<file path="src/rtl/freq_gate_counter_if.sv">
// Bus between the frequency counter front end and its consumers.
// master: drives signal/period, observes result; slave: the counter.
interface freq_gate_counter_if #(
  parameter int PERIOD_W = 16
);
  logic                signal;
  logic [PERIOD_W-1:0] period;
  logic [3:0]          ten_count;
  logic [3:0]          unit_count;
  logic                load;
  logic                overflow;

  modport master (
    output signal,
    output period,
    input  ten_count,
    input  unit_count,
    input  load,
    input  overflow
  );

  modport slave (
    input  signal,
    input  period,
    output ten_count,
    output unit_count,
    output load,
    output overflow
  );
endinterface

</file>
<file path="src/rtl/freq_gate_counter.sv">
// Gated two-digit BCD edge counter with synchroniser and load strobe.
// Ports: clk, reset (sync, active high), bus (slave): signal, period
// in; ten_count, unit_count, load, overflow out. Macro FREQ_SATURATE_EN
// selects saturate-at-99 with overflow flag; otherwise count wraps.
module freq_gate_counter #(
  parameter int PERIOD_W = 16
) (
  input  logic                 clk,
  input  logic                 reset,
  freq_gate_counter_if.slave   bus
);

  typedef enum logic [0:0] {
    SETTLE,
    COUNT
  } state_t;

  state_t              state;
  state_t              state_nxt;
  logic [1:0]          settle_cnt;
  logic                sync1;
  logic                sync2;
  logic                sync_prev;
  logic                rise;
  logic [PERIOD_W-1:0] timer;
  logic [PERIOD_W-1:0] period_reg;
  logic [PERIOD_W-1:0] period_eff;
  logic [3:0]          ones;
  logic [3:0]          tens;
  logic [3:0]          ones_n;
  logic [3:0]          tens_n;
  logic                counting;
  logic                settle_done;
  logic                win_end;
  logic                at_max;

  assign rise = sync2 & ~sync_prev;

  always_ff @(posedge clk) begin
    if (reset) begin
      sync1     <= 1'b0;
      sync2     <= 1'b0;
      sync_prev <= 1'b0;
    end else begin
      sync1     <= bus.signal;
      sync2     <= sync1;
      sync_prev <= sync2;
    end
  end

  always_comb begin
    state_nxt = state;
    unique case (state)
      SETTLE: begin
        if (settle_cnt == 2'd3) begin
          state_nxt = COUNT;
        end
      end
      COUNT: state_nxt = COUNT;
    endcase
  end

  always_ff @(posedge clk) begin
    if (reset) begin
      state      <= SETTLE;
      settle_cnt <= 2'd0;
    end else begin
      state <= state_nxt;
      if (state == SETTLE) begin
        settle_cnt <= settle_cnt + 2'd1;
      end
    end
  end

  assign counting    = (state == COUNT);
  assign settle_done = (state == SETTLE) &&
                       (state_nxt == COUNT);
  assign win_end     = counting &&
    (timer == period_reg - PERIOD_W'(1));
  assign period_eff  = (bus.period == '0) ?
    PERIOD_W'(1) : bus.period;
  assign at_max      = (ones == 4'd9) &&
                       (tens == 4'd9);

  // Next BCD value including a rise seen in this cycle, so the
  // window-end capture never drops the last edge.
  always_comb begin
    ones_n = ones;
    tens_n = tens;
    if (counting && rise) begin
      if (ones != 4'd9) begin
        ones_n = ones + 4'd1;
      end else if (tens != 4'd9) begin
        ones_n = 4'd0;
        tens_n = tens + 4'd1;
      end else begin
`ifdef FREQ_SATURATE_EN
        ones_n = 4'd9;
        tens_n = 4'd9;
`else
        ones_n = 4'd0;
        tens_n = 4'd0;
`endif
      end
    end
  end

  always_ff @(posedge clk) begin
    if (reset) begin
      timer          <= '0;
      period_reg     <= PERIOD_W'(1);
      ones           <= 4'd0;
      tens           <= 4'd0;
      bus.ten_count  <= 4'd0;
      bus.unit_count <= 4'd0;
      bus.load       <= 1'b0;
    end else begin
      bus.load <= 1'b0;
      if (settle_done) begin
        timer      <= '0;
        period_reg <= period_eff;
      end else if (win_end) begin
        bus.ten_count  <= tens_n;
        bus.unit_count <= ones_n;
        bus.load       <= 1'b1;
        ones           <= 4'd0;
        tens           <= 4'd0;
        timer          <= '0;
        period_reg     <= period_eff;
      end else if (counting) begin
        ones  <= ones_n;
        tens  <= tens_n;
        timer <= timer + PERIOD_W'(1);
      end
    end
  end

`ifdef FREQ_SATURATE_EN
  logic ovf;
  logic ovf_n;

  assign ovf_n = ovf | (counting && rise && at_max);

  always_ff @(posedge clk) begin
    if (reset) begin
      ovf          <= 1'b0;
      bus.overflow <= 1'b0;
    end else if (win_end) begin
      bus.overflow <= ovf_n;
      ovf          <= 1'b0;
    end else if (counting) begin
      ovf <= ovf_n;
    end
  end
`else
  logic unused_max;
  assign unused_max   = at_max;
  assign bus.overflow = 1'b0;
`endif

endmodule

</file>
<file path="src/flat_wrapper.sv">
// flat-port wrapper written by rule: the top's interface ports become plain ports
module freq_gate_counter_flat 
#(
  parameter int PERIOD_W = 16
)
  (clk, reset, bus_signal, bus_period, bus_ten_count, bus_unit_count, bus_load, bus_overflow);
  freq_gate_counter_if #(.PERIOD_W(PERIOD_W)) bus_i ();
  input  logic clk;
  input  logic reset;
  input wire logic [$bits(bus_i.signal)-1:0] bus_signal;
  input wire logic [$bits(bus_i.period)-1:0] bus_period;
  output wire logic [$bits(bus_i.ten_count)-1:0] bus_ten_count;
  output wire logic [$bits(bus_i.unit_count)-1:0] bus_unit_count;
  output wire logic [$bits(bus_i.load)-1:0] bus_load;
  output wire logic [$bits(bus_i.overflow)-1:0] bus_overflow;
  assign bus_i.signal = bus_signal;
  assign bus_i.period = bus_period;
  assign bus_ten_count = bus_i.ten_count;
  assign bus_unit_count = bus_i.unit_count;
  assign bus_load = bus_i.load;
  assign bus_overflow = bus_i.overflow;
  freq_gate_counter #(.PERIOD_W(PERIOD_W)) u_core (.clk(clk), .reset(reset), .bus(bus_i));
endmodule
</file>
<file path="config.mk">
export PLATFORM = asap7
export DESIGN_NAME = freq_gate_counter_flat
export DESIGN_NICKNAME = d
export VERILOG_FILES = /design/src/rtl/freq_gate_counter_if.sv /design/src/rtl/freq_gate_counter.sv /design/src/flat_wrapper.sv
export SDC_FILE = /design/constraint.sdc
export NUM_CORES = 1
export LEC_CHECK = 0
export ABC_AREA = 0
export BUFFER_PORTS_ARGS = -buffer_cell BUFx2_ASAP7_75t_R
export CORE_UTILIZATION = 60
export CORNER = BC
export CTS_CLUSTER_SIZE = 24
export DETAILED_ROUTE_END_ITERATION = 16
export PLACE_DENSITY = 0.84
export SYNTH_ARGS = -nofsm -noshare
export SYNTH_HDL_FRONTEND = slang
export SYNTH_SLANG_ARGS = --single-unit
export TNS_END_PERCENT = 50
</file>
<file path="constraint.sdc">
# times in ps, capacitances in fF
create_clock -name clk -period 720 [get_ports clk]
set_input_delay 144 -clock clk [delete_from_list [all_inputs] [get_ports clk]]
set_output_delay 144 -clock clk [all_outputs]
set_load 2 [all_outputs]
</file>
==> results of run 1 <==
Yosys cell counts, types with 2 or more instances:
cell,instances
DFFHQNx1,55
AND3x1,26
BUFx2,6
OA211x2,28
OR4x1,9
NAND3x1,3
AOI21x1,4
NAND2x1,16
OA21x2,8
XNOR2x2,16
AND4x1,8
AND4x2,2
AO21x1,26
XOR2x2,9
INVx1,43
OR5x1,9
BUFx6f,4
NOR2x1,13
AND5x1,3
OR2x2,10
BUFx3,4
OR3x1,12
OAI21x1,8
AND2x2,16
worst max-delay path: cells and delay by family (launching register included):
kind / cells / cell delay (ps)
AO/OA/AOI/OAI: 1 / 30
flip-flops: 1 / 60
XOR/XNOR: 1 / 29
AND/OR/NAND/NOR: 5 / 271
how the worst min path moves through the flow:
stage / to / start
2_1_floorplan: u_core.sync2$_SDFF_PP0_ / u_core.sync1$_SDFF_PP0_
3_3_place_gp: u_core.sync2$_SDFF_PP0_ / u_core.sync1$_SDFF_PP0_
3_5_place_dp: u_core.sync2$_SDFF_PP0_ / u_core.sync1$_SDFF_PP0_
4_1_cts: u_core.sync2$_SDFF_PP0_ / u_core.sync1$_SDFF_PP0_
5_1_grt: u_core.sync2$_SDFF_PP0_ / u_core.sync1$_SDFF_PP0_
6_report: u_core.sync2$_SDFF_PP0_ / u_core.sync1$_SDFF_PP0_
routing by layer:
| metal | global-route usage (%) | vias to the layer above | wire length (um) | part of all wire, % |
|---|---|---|---|---|
| M7 | 0 | - | 0 | 0 |
| M6 | 0 | 0 | 0 | 0 |
| M5 | 2.09 | 0 | 15 | 2.0 |
| M4 | 2.56 | 17 | 90 | 12 |
| M3 | 16.0 | 177 | 340 | 46 |
| M2 | 20.2 | 1582 | 287 | 39 |
| M1 | - | 1232 | - | - |
power groups by stage:
stage                     registers (mW)  clock network [mW]  logic [mW]
after floorplan                    0.139                   0      0.0653
after global placement             0.141                   0      0.0687
after detailed placement           0.142                   0      0.0694
after CTS                          0.137              0.0581      0.0696
after global routing               0.138              0.0605      0.0726
final                              0.137              0.0574      0.0699
kinds of logic after synthesis:
family / Yosys count / share of synthesized area, %
AND/OR/NAND/NOR: 131 / 28.7
buffers and inverters: 58 / 7.95
flip-flops: 55 / 36.3
AO/OA/AOI/OAI: 74 / 17.5
XOR/XNOR: 26 / 9.47
other: 1 / 0.0989
stage by stage:
step	setup WS (ps)	hold WS (ps)	total power, mW
floorplan	430	32.4	0.204
CTS	319	36.9	0.265
global placement	329	33.4	0.210
finish	311	36.2	0.265
global route	305	37.7	0.271
detailed placement	321	34.0	0.211
layout make-up:
cell class	count	area share, %
tap	62	3.82
tie	1	0.0925
timing repair buffer	27	4.16
multi-input combinational	231	52.1
clock buffer	6	1.02
inverter	43	3.98
sequential	55	33.9
clock inverter	2	0.956
==> results.sh, run 1 <==
export IMPL_status="finished clean"
export IMPL_worst_pin_slew_ps=182
export IMPL_instances_no_fill=427
export IMPL_clk_transition_reported_paths_ps=40
export IMPL_ir_drop_mv=1.69
export IMPL_cts_tree="built"
export IMPL_worstPathArrival_ps=444
export IMPL_slowest_delay_ps=98
export IMPL_dieWidth_um=10.6
export IMPL_tns_ps=0
export IMPL_start_util_pct=61.9
export IMPL_n_fill_cell=383
export IMPL_grt_first_pass_wirelength_um=1240
export IMPL_p_per_area_nw_per_um2=5600
export IMPL_cts_buffers=5
export IMPL_ioPinCount=29
export IMPL_reg2reg_slack_ps=311
export IMPL_syn_area_per_cell_um2=0.128
export IMPL_coreArea_um2=71.4
export IMPL_ant_nets=0
export IMPL_port_buffer_count=27
export IMPL_cp_slowest_cell="OR5x1"
export IMPL_gp_congestion=0.546
export IMPL_final_hold_violation_count=0
export IMPL_dpl_cell_count=419
export IMPL_critPathCaptureType="register"
export IMPL_p_switching_mw=0.0821
export IMPL_htreeDepth=2
export IMPL_nNetsFinal=383
export IMPL_grt_max_degree=38
export IMPL_power_leakage_nw=31.1
export IMPL_crit_start="u_core.period_reg[0]$_SDFFE_PP1P_"
export IMPL_synth_async_reset_ratio_pct=0
export IMPL_fin_crit_sh_pct=56.9
export IMPL_layout_common_cells="DFFHQNx1 (55), INVx1 (43), BUFx2 (32)"
export IMPL_ys_ff_latch=55
export IMPL_p_sw_share_pct=31.0
export IMPL_cp_max_fo=33
export IMPL_cts_sinks=55
export IMPL_yosys_most_used_dff="DFFHQNx1"
export IMPL_cts_hold_buf=0
export IMPL_worst_path_most_repeated_cell="OR5x1"
export IMPL_finalSetupViolations=0
export IMPL_slew_violations=0
export IMPL_yosysWarningCount=1
export IMPL_dp_hpwl_um=555
export IMPL_hold_path_class="reg2reg"
export IMPL_grt_pass1_vias=2816
export IMPL_drt_iter0_drc=64
export IMPL_reg2reg_depth=7
export IMPL_num_vias=3008
export IMPL_max_cap_violations=0
export IMPL_cts_setup_buffers=0
export IMPL_crit_path_end="u_core.period_reg[13]$_SDFFE_PP0P_"
export IMPL_fin_crit_ps=409
export IMPL_grt_overflow_total=0
export IMPL_final_common_cell="DFFHQNx1"
export IMPL_chipHeight_um=10.6
export IMPL_routed_via_density=7.04
export IMPL_p_int_mw=0.182
export IMPL_synthCells=345
export IMPL_routed_wl_um=734
export IMPL_pwr_share_clk_pct=21.7
export IMPL_reg2reg_from="u_core.period_reg[0]$_SDFFE_PP1P_"
export IMPL_firstDrtPassIters=4
export IMPL_postCtsResizedCells=0
export IMPL_cts_buffer_depth=2
export IMPL_placed_area_um2=46.3
export IMPL_netlist_area_um2=44.2
export IMPL_clk_latency_ps=46
export IMPL_path_cells="AND4x2 -> AND4x1 -> XNOR2x2 -> OR5x1 -> OR5x1 -> NAND2x2 -> OA211x2"
export IMPL_diodes=0
export IMPL_seq_power_share_pct=51.9
export IMPL_synthTopCellsByArea="DFFHQNx1 (36%), OA211x2 (7.4%), XNOR2x2 (5.8%)"
export IMPL_timing_rr_end="u_core.period_reg[13]$_SDFFE_PP0P_"
export IMPL_finish_utilization_pct=66.2
export IMPL_skew_ps=6.02
export IMPL_combPwrFrac_pct=26.4
export IMPL_grt_use_total_pct=8.40
export IMPL_worstHoldPathCells=1
export IMPL_syn2layout_area_growth_pct=6.96
export IMPL_rsz0062_at_grt="false"
export IMPL_max_freq_mhz=2440
export IMPL_wl_per_cell_um=1.72
export IMPL_area_sequential_um2=16.0
export IMPL_timing_slew_headroom_pct=43.1
export IMPL_multi_input_area_um2=24.6
export IMPL_worstPathRequired_ps=755
export IMPL_yosys_area_top_type_share_pct=36.3
export IMPL_ys_seq_area_share_pct=36.3
export IMPL_syn_nets=364
export IMPL_root_buffer="BUFx2"
export IMPL_fin_area_um2=47.3
export IMPL_dieArea_um2=112
export IMPL_rows=31
export IMPL_start_kind="register"
export IMPL_yosysTopAreaCell="DFFHQNx1"
export IMPL_synth_cell_types=31
export IMPL_drcViolationCount=0
export IMPL_drive_above_1_share_pct=35.1
export IMPL_path_class="reg2reg"
Note: power is estimated with default switching activity, not from simulation.
==> run 2: changes to the inputs <==
Settings changed: ABC_AREA 0 to 1, CORE_UTILIZATION 60 to 55, PLACE_DENSITY 0.84 to 0.8.
Clock period 720 ps to 350 ps, I/O delays scaled along.
==> results.sh, run 2 <==
export IMPL_layout_common_cells="INVx1 (74), NOR2x1 (72), DFFHQNx1 (55)"
export IMPL_yosys_most_used_dff="DFFHQNx1"
export IMPL_finalWorstSetupSlack_ps=48.8
export IMPL_pwr_share_clk_pct=23.2
export IMPL_clk_latency_ps=45
export IMPL_grt_pass1_vias=3132
export IMPL_diodes=0
export IMPL_grt_busiest_layer="M2"
export IMPL_yosysWarningCount=1
export IMPL_synth_cell_types=29
export IMPL_grt_first_pass_wirelength_um=1350
export IMPL_fin_crit_ps=301
export IMPL_chipHeight_um=11.9
export IMPL_ys_seq_area_share_pct=29.5
export IMPL_routed_via_density=5.80
export IMPL_yosys_area_top_type_share_pct=29.5
export IMPL_max_cap_violations=0
export IMPL_drt_iter0_drc=45
export IMPL_ant_nets=0
export IMPL_gp_congestion=0.565
export IMPL_grt_overflow_total=0
export IMPL_skew_ps=5.65
export IMPL_clk_transition_reported_paths_ps=37
export IMPL_synthTopCellsByArea="DFFHQNx1 (29%), NOR2x1 (12%), OAI21x1 (8.8%)"
export IMPL_wl_m3_um=379
export IMPL_synth_async_reset_ratio_pct=0
export IMPL_grt_util_m2_pct=16.3
export IMPL_netlist_area_um2=54.4
export IMPL_fin_crit_sh_pct=86.1
export IMPL_worstPathArrival_ps=335
export IMPL_firstDrtPassIters=3
export IMPL_routed_wl_um=756
export IMPL_max_freq_mhz=3320
export IMPL_ys_ff_latch=55
export IMPL_dieArea_um2=143
export IMPL_path_class="reg2reg"
export IMPL_nNetsFinal=490
export IMPL_critPathCaptureType="register"
export IMPL_worstPathRequired_ps=384
export IMPL_use_m3_pct=15.1
export IMPL_yosysTopAreaCell="DFFHQNx1"
export IMPL_htreeDepth=2
export IMPL_p_sw_share_pct=35.6
export IMPL_power_leakage_nw=38.0
export IMPL_rows=36
export IMPL_seq_power_share_pct=42.8
export IMPL_root_buffer="BUFx2"
export IMPL_status="finished clean"
export IMPL_grt_max_degree=33
export IMPL_dieWidth_um=11.9
export IMPL_dp_hpwl_um=633
export IMPL_tns_ps=0
export IMPL_num_vias=3155
export IMPL_n_fill_cell=506
export IMPL_rsz0062_at_grt="false"
export IMPL_p_switching_mw=0.228
export IMPL_finalSetupViolations=0
export IMPL_combPwrFrac_pct=34.0
export IMPL_cts_buffers=5
export IMPL_pre_cts_ws_ps=54.8
export IMPL_slew_violations=0
export IMPL_grt_m4_usage_pct=2.44
export IMPL_dr_wl_m4_um=56
export IMPL_port_buffer_count=27
export IMPL_p_int_mw=0.412
export IMPL_reg2reg_slack_ps=49
export IMPL_cts_sinks=55
export IMPL_cts_setup_buffers=0
export IMPL_final_hold_violation_count=0
export IMPL_drcViolationCount=0
export IMPL_syn_area_per_cell_um2=0.123
export IMPL_ir_drop_mv=2.88
export IMPL_cts_tree="built"
export IMPL_cts_hold_buf=0
export IMPL_start_kind="register"
export IMPL_syn_nets=462
export IMPL_ioPinCount=29
export IMPL_ys_top_cells_by_count="INVx1 (74), NOR2x1 (72), DFFHQNx1 (55)"
export IMPL_coreArea_um2=96.1
export IMPL_wl_m2_um=309
export IMPL_instances_no_fill=544
export IMPL_syn2layout_area_growth_pct=8.22
export IMPL_cp_max_fo=32
export IMPL_final_common_cell="INVx1"
export IMPL_p_per_area_nw_per_um2=10900
export IMPL_timing_slew_headroom_pct=64.8
export IMPL_synth_most_common_cell="INVx1"
export IMPL_postCtsResizedCells=0
export IMPL_synthCells=443
export IMPL_grt_use_total_pct=7.30
export IMPL_start_util_pct=56.7
export IMPL_drive_above_1_share_pct=29.7
export IMPL_dpl_cell_count=536
export IMPL_hold_path_class="in2reg"
export IMPL_wl_per_cell_um=1.39
export IMPL_worst_pin_slew_ps=113
export IMPL_cts_buffer_depth=2
## run 2: cell types whose count changed after synthesis, sizes merged, moves of 16 or more
cell	previous run	this run
AND3	27	6
AO21	26	10
INV	43	75
NAND2	17	44
NOR2	13	84
OA211	28	0
OAI21	8	41
XOR2	9	26
## run 2: metal layers
layer	up-vias	share of wire, %
M4	11	7.4
M1	1405	-
M2	1642	41
M7	-	0
M6	0	0
M5	0	1.5
M3	97	50
## run 2: area by class of cell
| type | count | area [um^2] | share of cell area (%) |
|---|---|---|---|
| Multi-Input combinational cell | 301 | 33.9 | 57.5 |
| Tie cell | 1 | 0.0437 | 0.0743 |
| Inverter | 75 | 3.32 | 5.64 |
| Timing Repair Buffer | 32 | 2.46 | 4.18 |
| Clock buffer | 8 | 1.04 | 1.76 |
| Tap cell | 72 | 2.10 | 3.56 |
| Sequential cell | 55 | 16.0 | 27.2 |
## run 2: critical path, cell delays in order, from the launching register on
cell	delay, ps
DFFHQNx1	59
NAND2x2	24
NOR2x2	25
NAND2x2	23
NOR2x1	15
NAND3x1	16
AOI21x1	16
NAND3x2	21
OAI21x1	9
BUFx3	32
AND2x2	30
NOR2x1	8
## run 2: final timing paths
check	start	end	depth (start not counted)
setup / recovery	u_core.period_reg[2]$_SDFFE_PP0P_	u_core.period_reg[14]$_SDFFE_PP0P_	11
setup reg to reg	u_core.period_reg[2]$_SDFFE_PP0P_	u_core.period_reg[14]$_SDFFE_PP0P_	11
hold reg to reg	u_core.sync1$_SDFF_PP0_	u_core.sync2$_SDFF_PP0_	1
hold / removal	bus_signal	u_core.sync1$_SDFF_PP0_	2
## run 2: cell families (layout without fill, tap and decap cells)
| kind of cell | count (synthesis) | count (layout) | share of synthesized area, % |
|---|---|---|---|
| buffers and inverters | 86 | 115 | 8.17 |
| AO/OA/AOI/OAI | 75 | 75 | 15.6 |
| flip-flops | 55 | 55 | 29.5 |
| XOR/XNOR | 39 | 39 | 11.5 |
| AND/OR/NAND/NOR | 187 | 187 | 35.2 |
| other | 1 | 1 | 0.0804 |
## run 2: metrics by stage
| stage | power [mW] | hold WS [ps] | area, um^2 | util, % |
|---|---|---|---|---|
| 2_1_floorplan | 0.484 | 32.8 | 54.4 | - |
| 3_3_place_gp | 0.500 | 33.0 | 57.9 | 60.2 |
| 3_5_place_dp | 0.502 | 33.7 | 57.9 | 60.2 |
| 4_1_cts | 0.644 | 32.3 | 58.9 | 61.3 |
| 5_1_grt | 0.660 | 30.6 | 58.9 | 61.3 |
| 6_report | 0.640 | 33.6 | 58.9 | 61.3 |
## run 2: power groups by stage
stage	clock network, mW	logic (mW)	registers (mW)
global placement	0	0.217	0.283
CTS	0.151	0.219	0.274
finish	0.149	0.218	0.274
global route	0.157	0.228	0.275
detailed placement	0	0.219	0.283
floorplan	0	0.204	0.280
==> run 3: changes to the inputs <==
Settings changed: BUFFER_PORTS_ARGS -buffer_cell BUFx2_ASAP7_75t_R to unset, CORE_UTILIZATION 55 to 57, DONT_BUFFER_PORTS set to 1, REMOVE_ABC_BUFFERS set to 1.
==> results.sh, run 3 (same netlist as run 2, synthesis figures left out) <==
export IMPL_postCtsResizedCells=0
export IMPL_routed_via_density=5.97
export IMPL_cts_buffers=5
export IMPL_status="finished clean"
export IMPL_finalSetupViolations=0
export IMPL_tns_ps=0
export IMPL_cts_setup_buffers=0
export IMPL_syn2layout_area_growth_pct=4.05
export IMPL_fin_crit_ps=293
export IMPL_instances_no_fill=513
export IMPL_dp_hpwl_um=630
export IMPL_layout_common_cells="INVx1 (74), NOR2x1 (72), DFFHQNx1 (55)"
export IMPL_max_freq_mhz=3410
export IMPL_firstDrtPassIters=2
export IMPL_drive_above_1_share_pct=25.1
export IMPL_diodes=0
export IMPL_p_per_area_nw_per_um2=11000
export IMPL_path_class="reg2reg"
export IMPL_port_buffer_count=0
export IMPL_htreeDepth=2
export IMPL_cts_buffer_depth=2
export IMPL_coreArea_um2=91.9
export IMPL_grt_first_pass_wirelength_um=1310
export IMPL_fin_crit_sh_pct=83.9
export IMPL_critPathCaptureType="register"
export IMPL_cp_max_fo=28
export IMPL_hold_path_class="in2reg"
export IMPL_start_kind="register"
export IMPL_final_hold_violation_count=0
export IMPL_worstPathRequired_ps=384
export IMPL_grt_pass1_vias=3051
export IMPL_clk_transition_reported_paths_ps=38
export IMPL_cts_sinks=55
export IMPL_routed_wl_um=752
export IMPL_timing_slew_headroom_pct=67.0
export IMPL_dieArea_um2=139
export IMPL_ant_nets=0
export IMPL_cts_hold_buf=0
export IMPL_grt_use_total_pct=7.12
export IMPL_ioPinCount=29
export IMPL_worst_pin_slew_ps=106
export IMPL_chipHeight_um=11.8
export IMPL_cts_tree="built"
export IMPL_dieWidth_um=11.8
export IMPL_ir_drop_mv=3.49
export IMPL_holdWs_ps=15.1
export IMPL_gp_congestion=0.560
export IMPL_dpl_cell_count=506
export IMPL_max_cap_violations=0
export IMPL_num_vias=3065
export IMPL_drcViolationCount=0
export IMPL_root_buffer="BUFx2"
export IMPL_rows=35
export IMPL_rsz0062_at_grt="false"
export IMPL_drt_iter0_drc=42
export IMPL_worstPathArrival_ps=328
export IMPL_skew_ps=5.07
export IMPL_power_leakage_nw=36.4
export IMPL_grt_max_degree=29
export IMPL_start_util_pct=59.3
export IMPL_clk_latency_ps=44
export IMPL_nNetsFinal=462
export IMPL_slew_violations=0
export IMPL_final_common_cell="INVx1"
export IMPL_wl_per_cell_um=1.47
export IMPL_grt_overflow_total=0
run 3: changes by cell type in the layout (fill, tap and decap cells not counted):
cell | before | now
BUFx2 | 32 | 5
BUFx4f | 2 | 0
BUFx3 | 4 | 3
INVx3 | 0 | 1
run 3: worst max-delay path, cell delays in order (launching register included):
cell	delay (ps)
DFFHQNx1	62
NAND2x2	25
NOR2x1	24
NAND2x2	19
NOR2x1	15
NAND3x1	16
AOI21x1	16
NAND3x2	21
OAI21x1	22
BUFx6f	29
AND2x2	21
NOR2x1	7
run 3: power breakdown:
group | switching, mW | internal, mW
Clock | 0.0783 | 0.0597
Sequential | 0.0156 | 0.257
Combinational | 0.132 | 0.0783
Total | 0.226 | 0.395
run 3: final cells by class:
class / instances / area, um^2
clock buffer: 6 / 0.802
clock inverter: 1 / 0.0729
fill: 509 / 35.2
inverter: 75 / 3.32
multi-input combinational: 301 / 33.9
sequential: 55 / 16.0
tap: 70 / 2.04
tie: 1 / 0.0437
timing repair buffer: 4 / 0.408
run 3: path summary, 6_finish.rpt:
path	from	to	slack, ps	cells past startpoint
worst max-delay path	u_core.period_reg[4]$_SDFFE_PP0P_	u_core.period_reg[14]$_SDFFE_PP0P_	57	11
worst min-delay path	reset	u_core.ones[3]$_SDFFE_PP0P_	15	1
worst max register to register	u_core.period_reg[4]$_SDFFE_PP0P_	u_core.period_reg[14]$_SDFFE_PP0P_	57	11
worst min register to register	u_core.sync1$_SDFF_PP0_	u_core.sync2$_SDFF_PP0_	34	1
run 3: per-stage QoR:
stage                     worst slack, ps  instance area [um^2]  power, mW  utilization (%)
after global placement               61.5                  55.8      0.491             60.7
after floorplan                      48.0                  53.3      0.478                -
after detailed placement             58.6                  55.8      0.494             60.7
after CTS                            55.3                  56.6      0.624             61.7
after global routing                 43.2                  56.6      0.641             61.7
final                                56.5                  56.6      0.621             61.7
run 3: routing by layer:
metal	up-vias	track usage [%]	wire (um)
M1	1348	-	-
M2	1614	15.4	306
M3	95	15.6	382
M4	8	2.34	56
M5	0	1.06	6
M6	0	0	0
M7	-	0	0
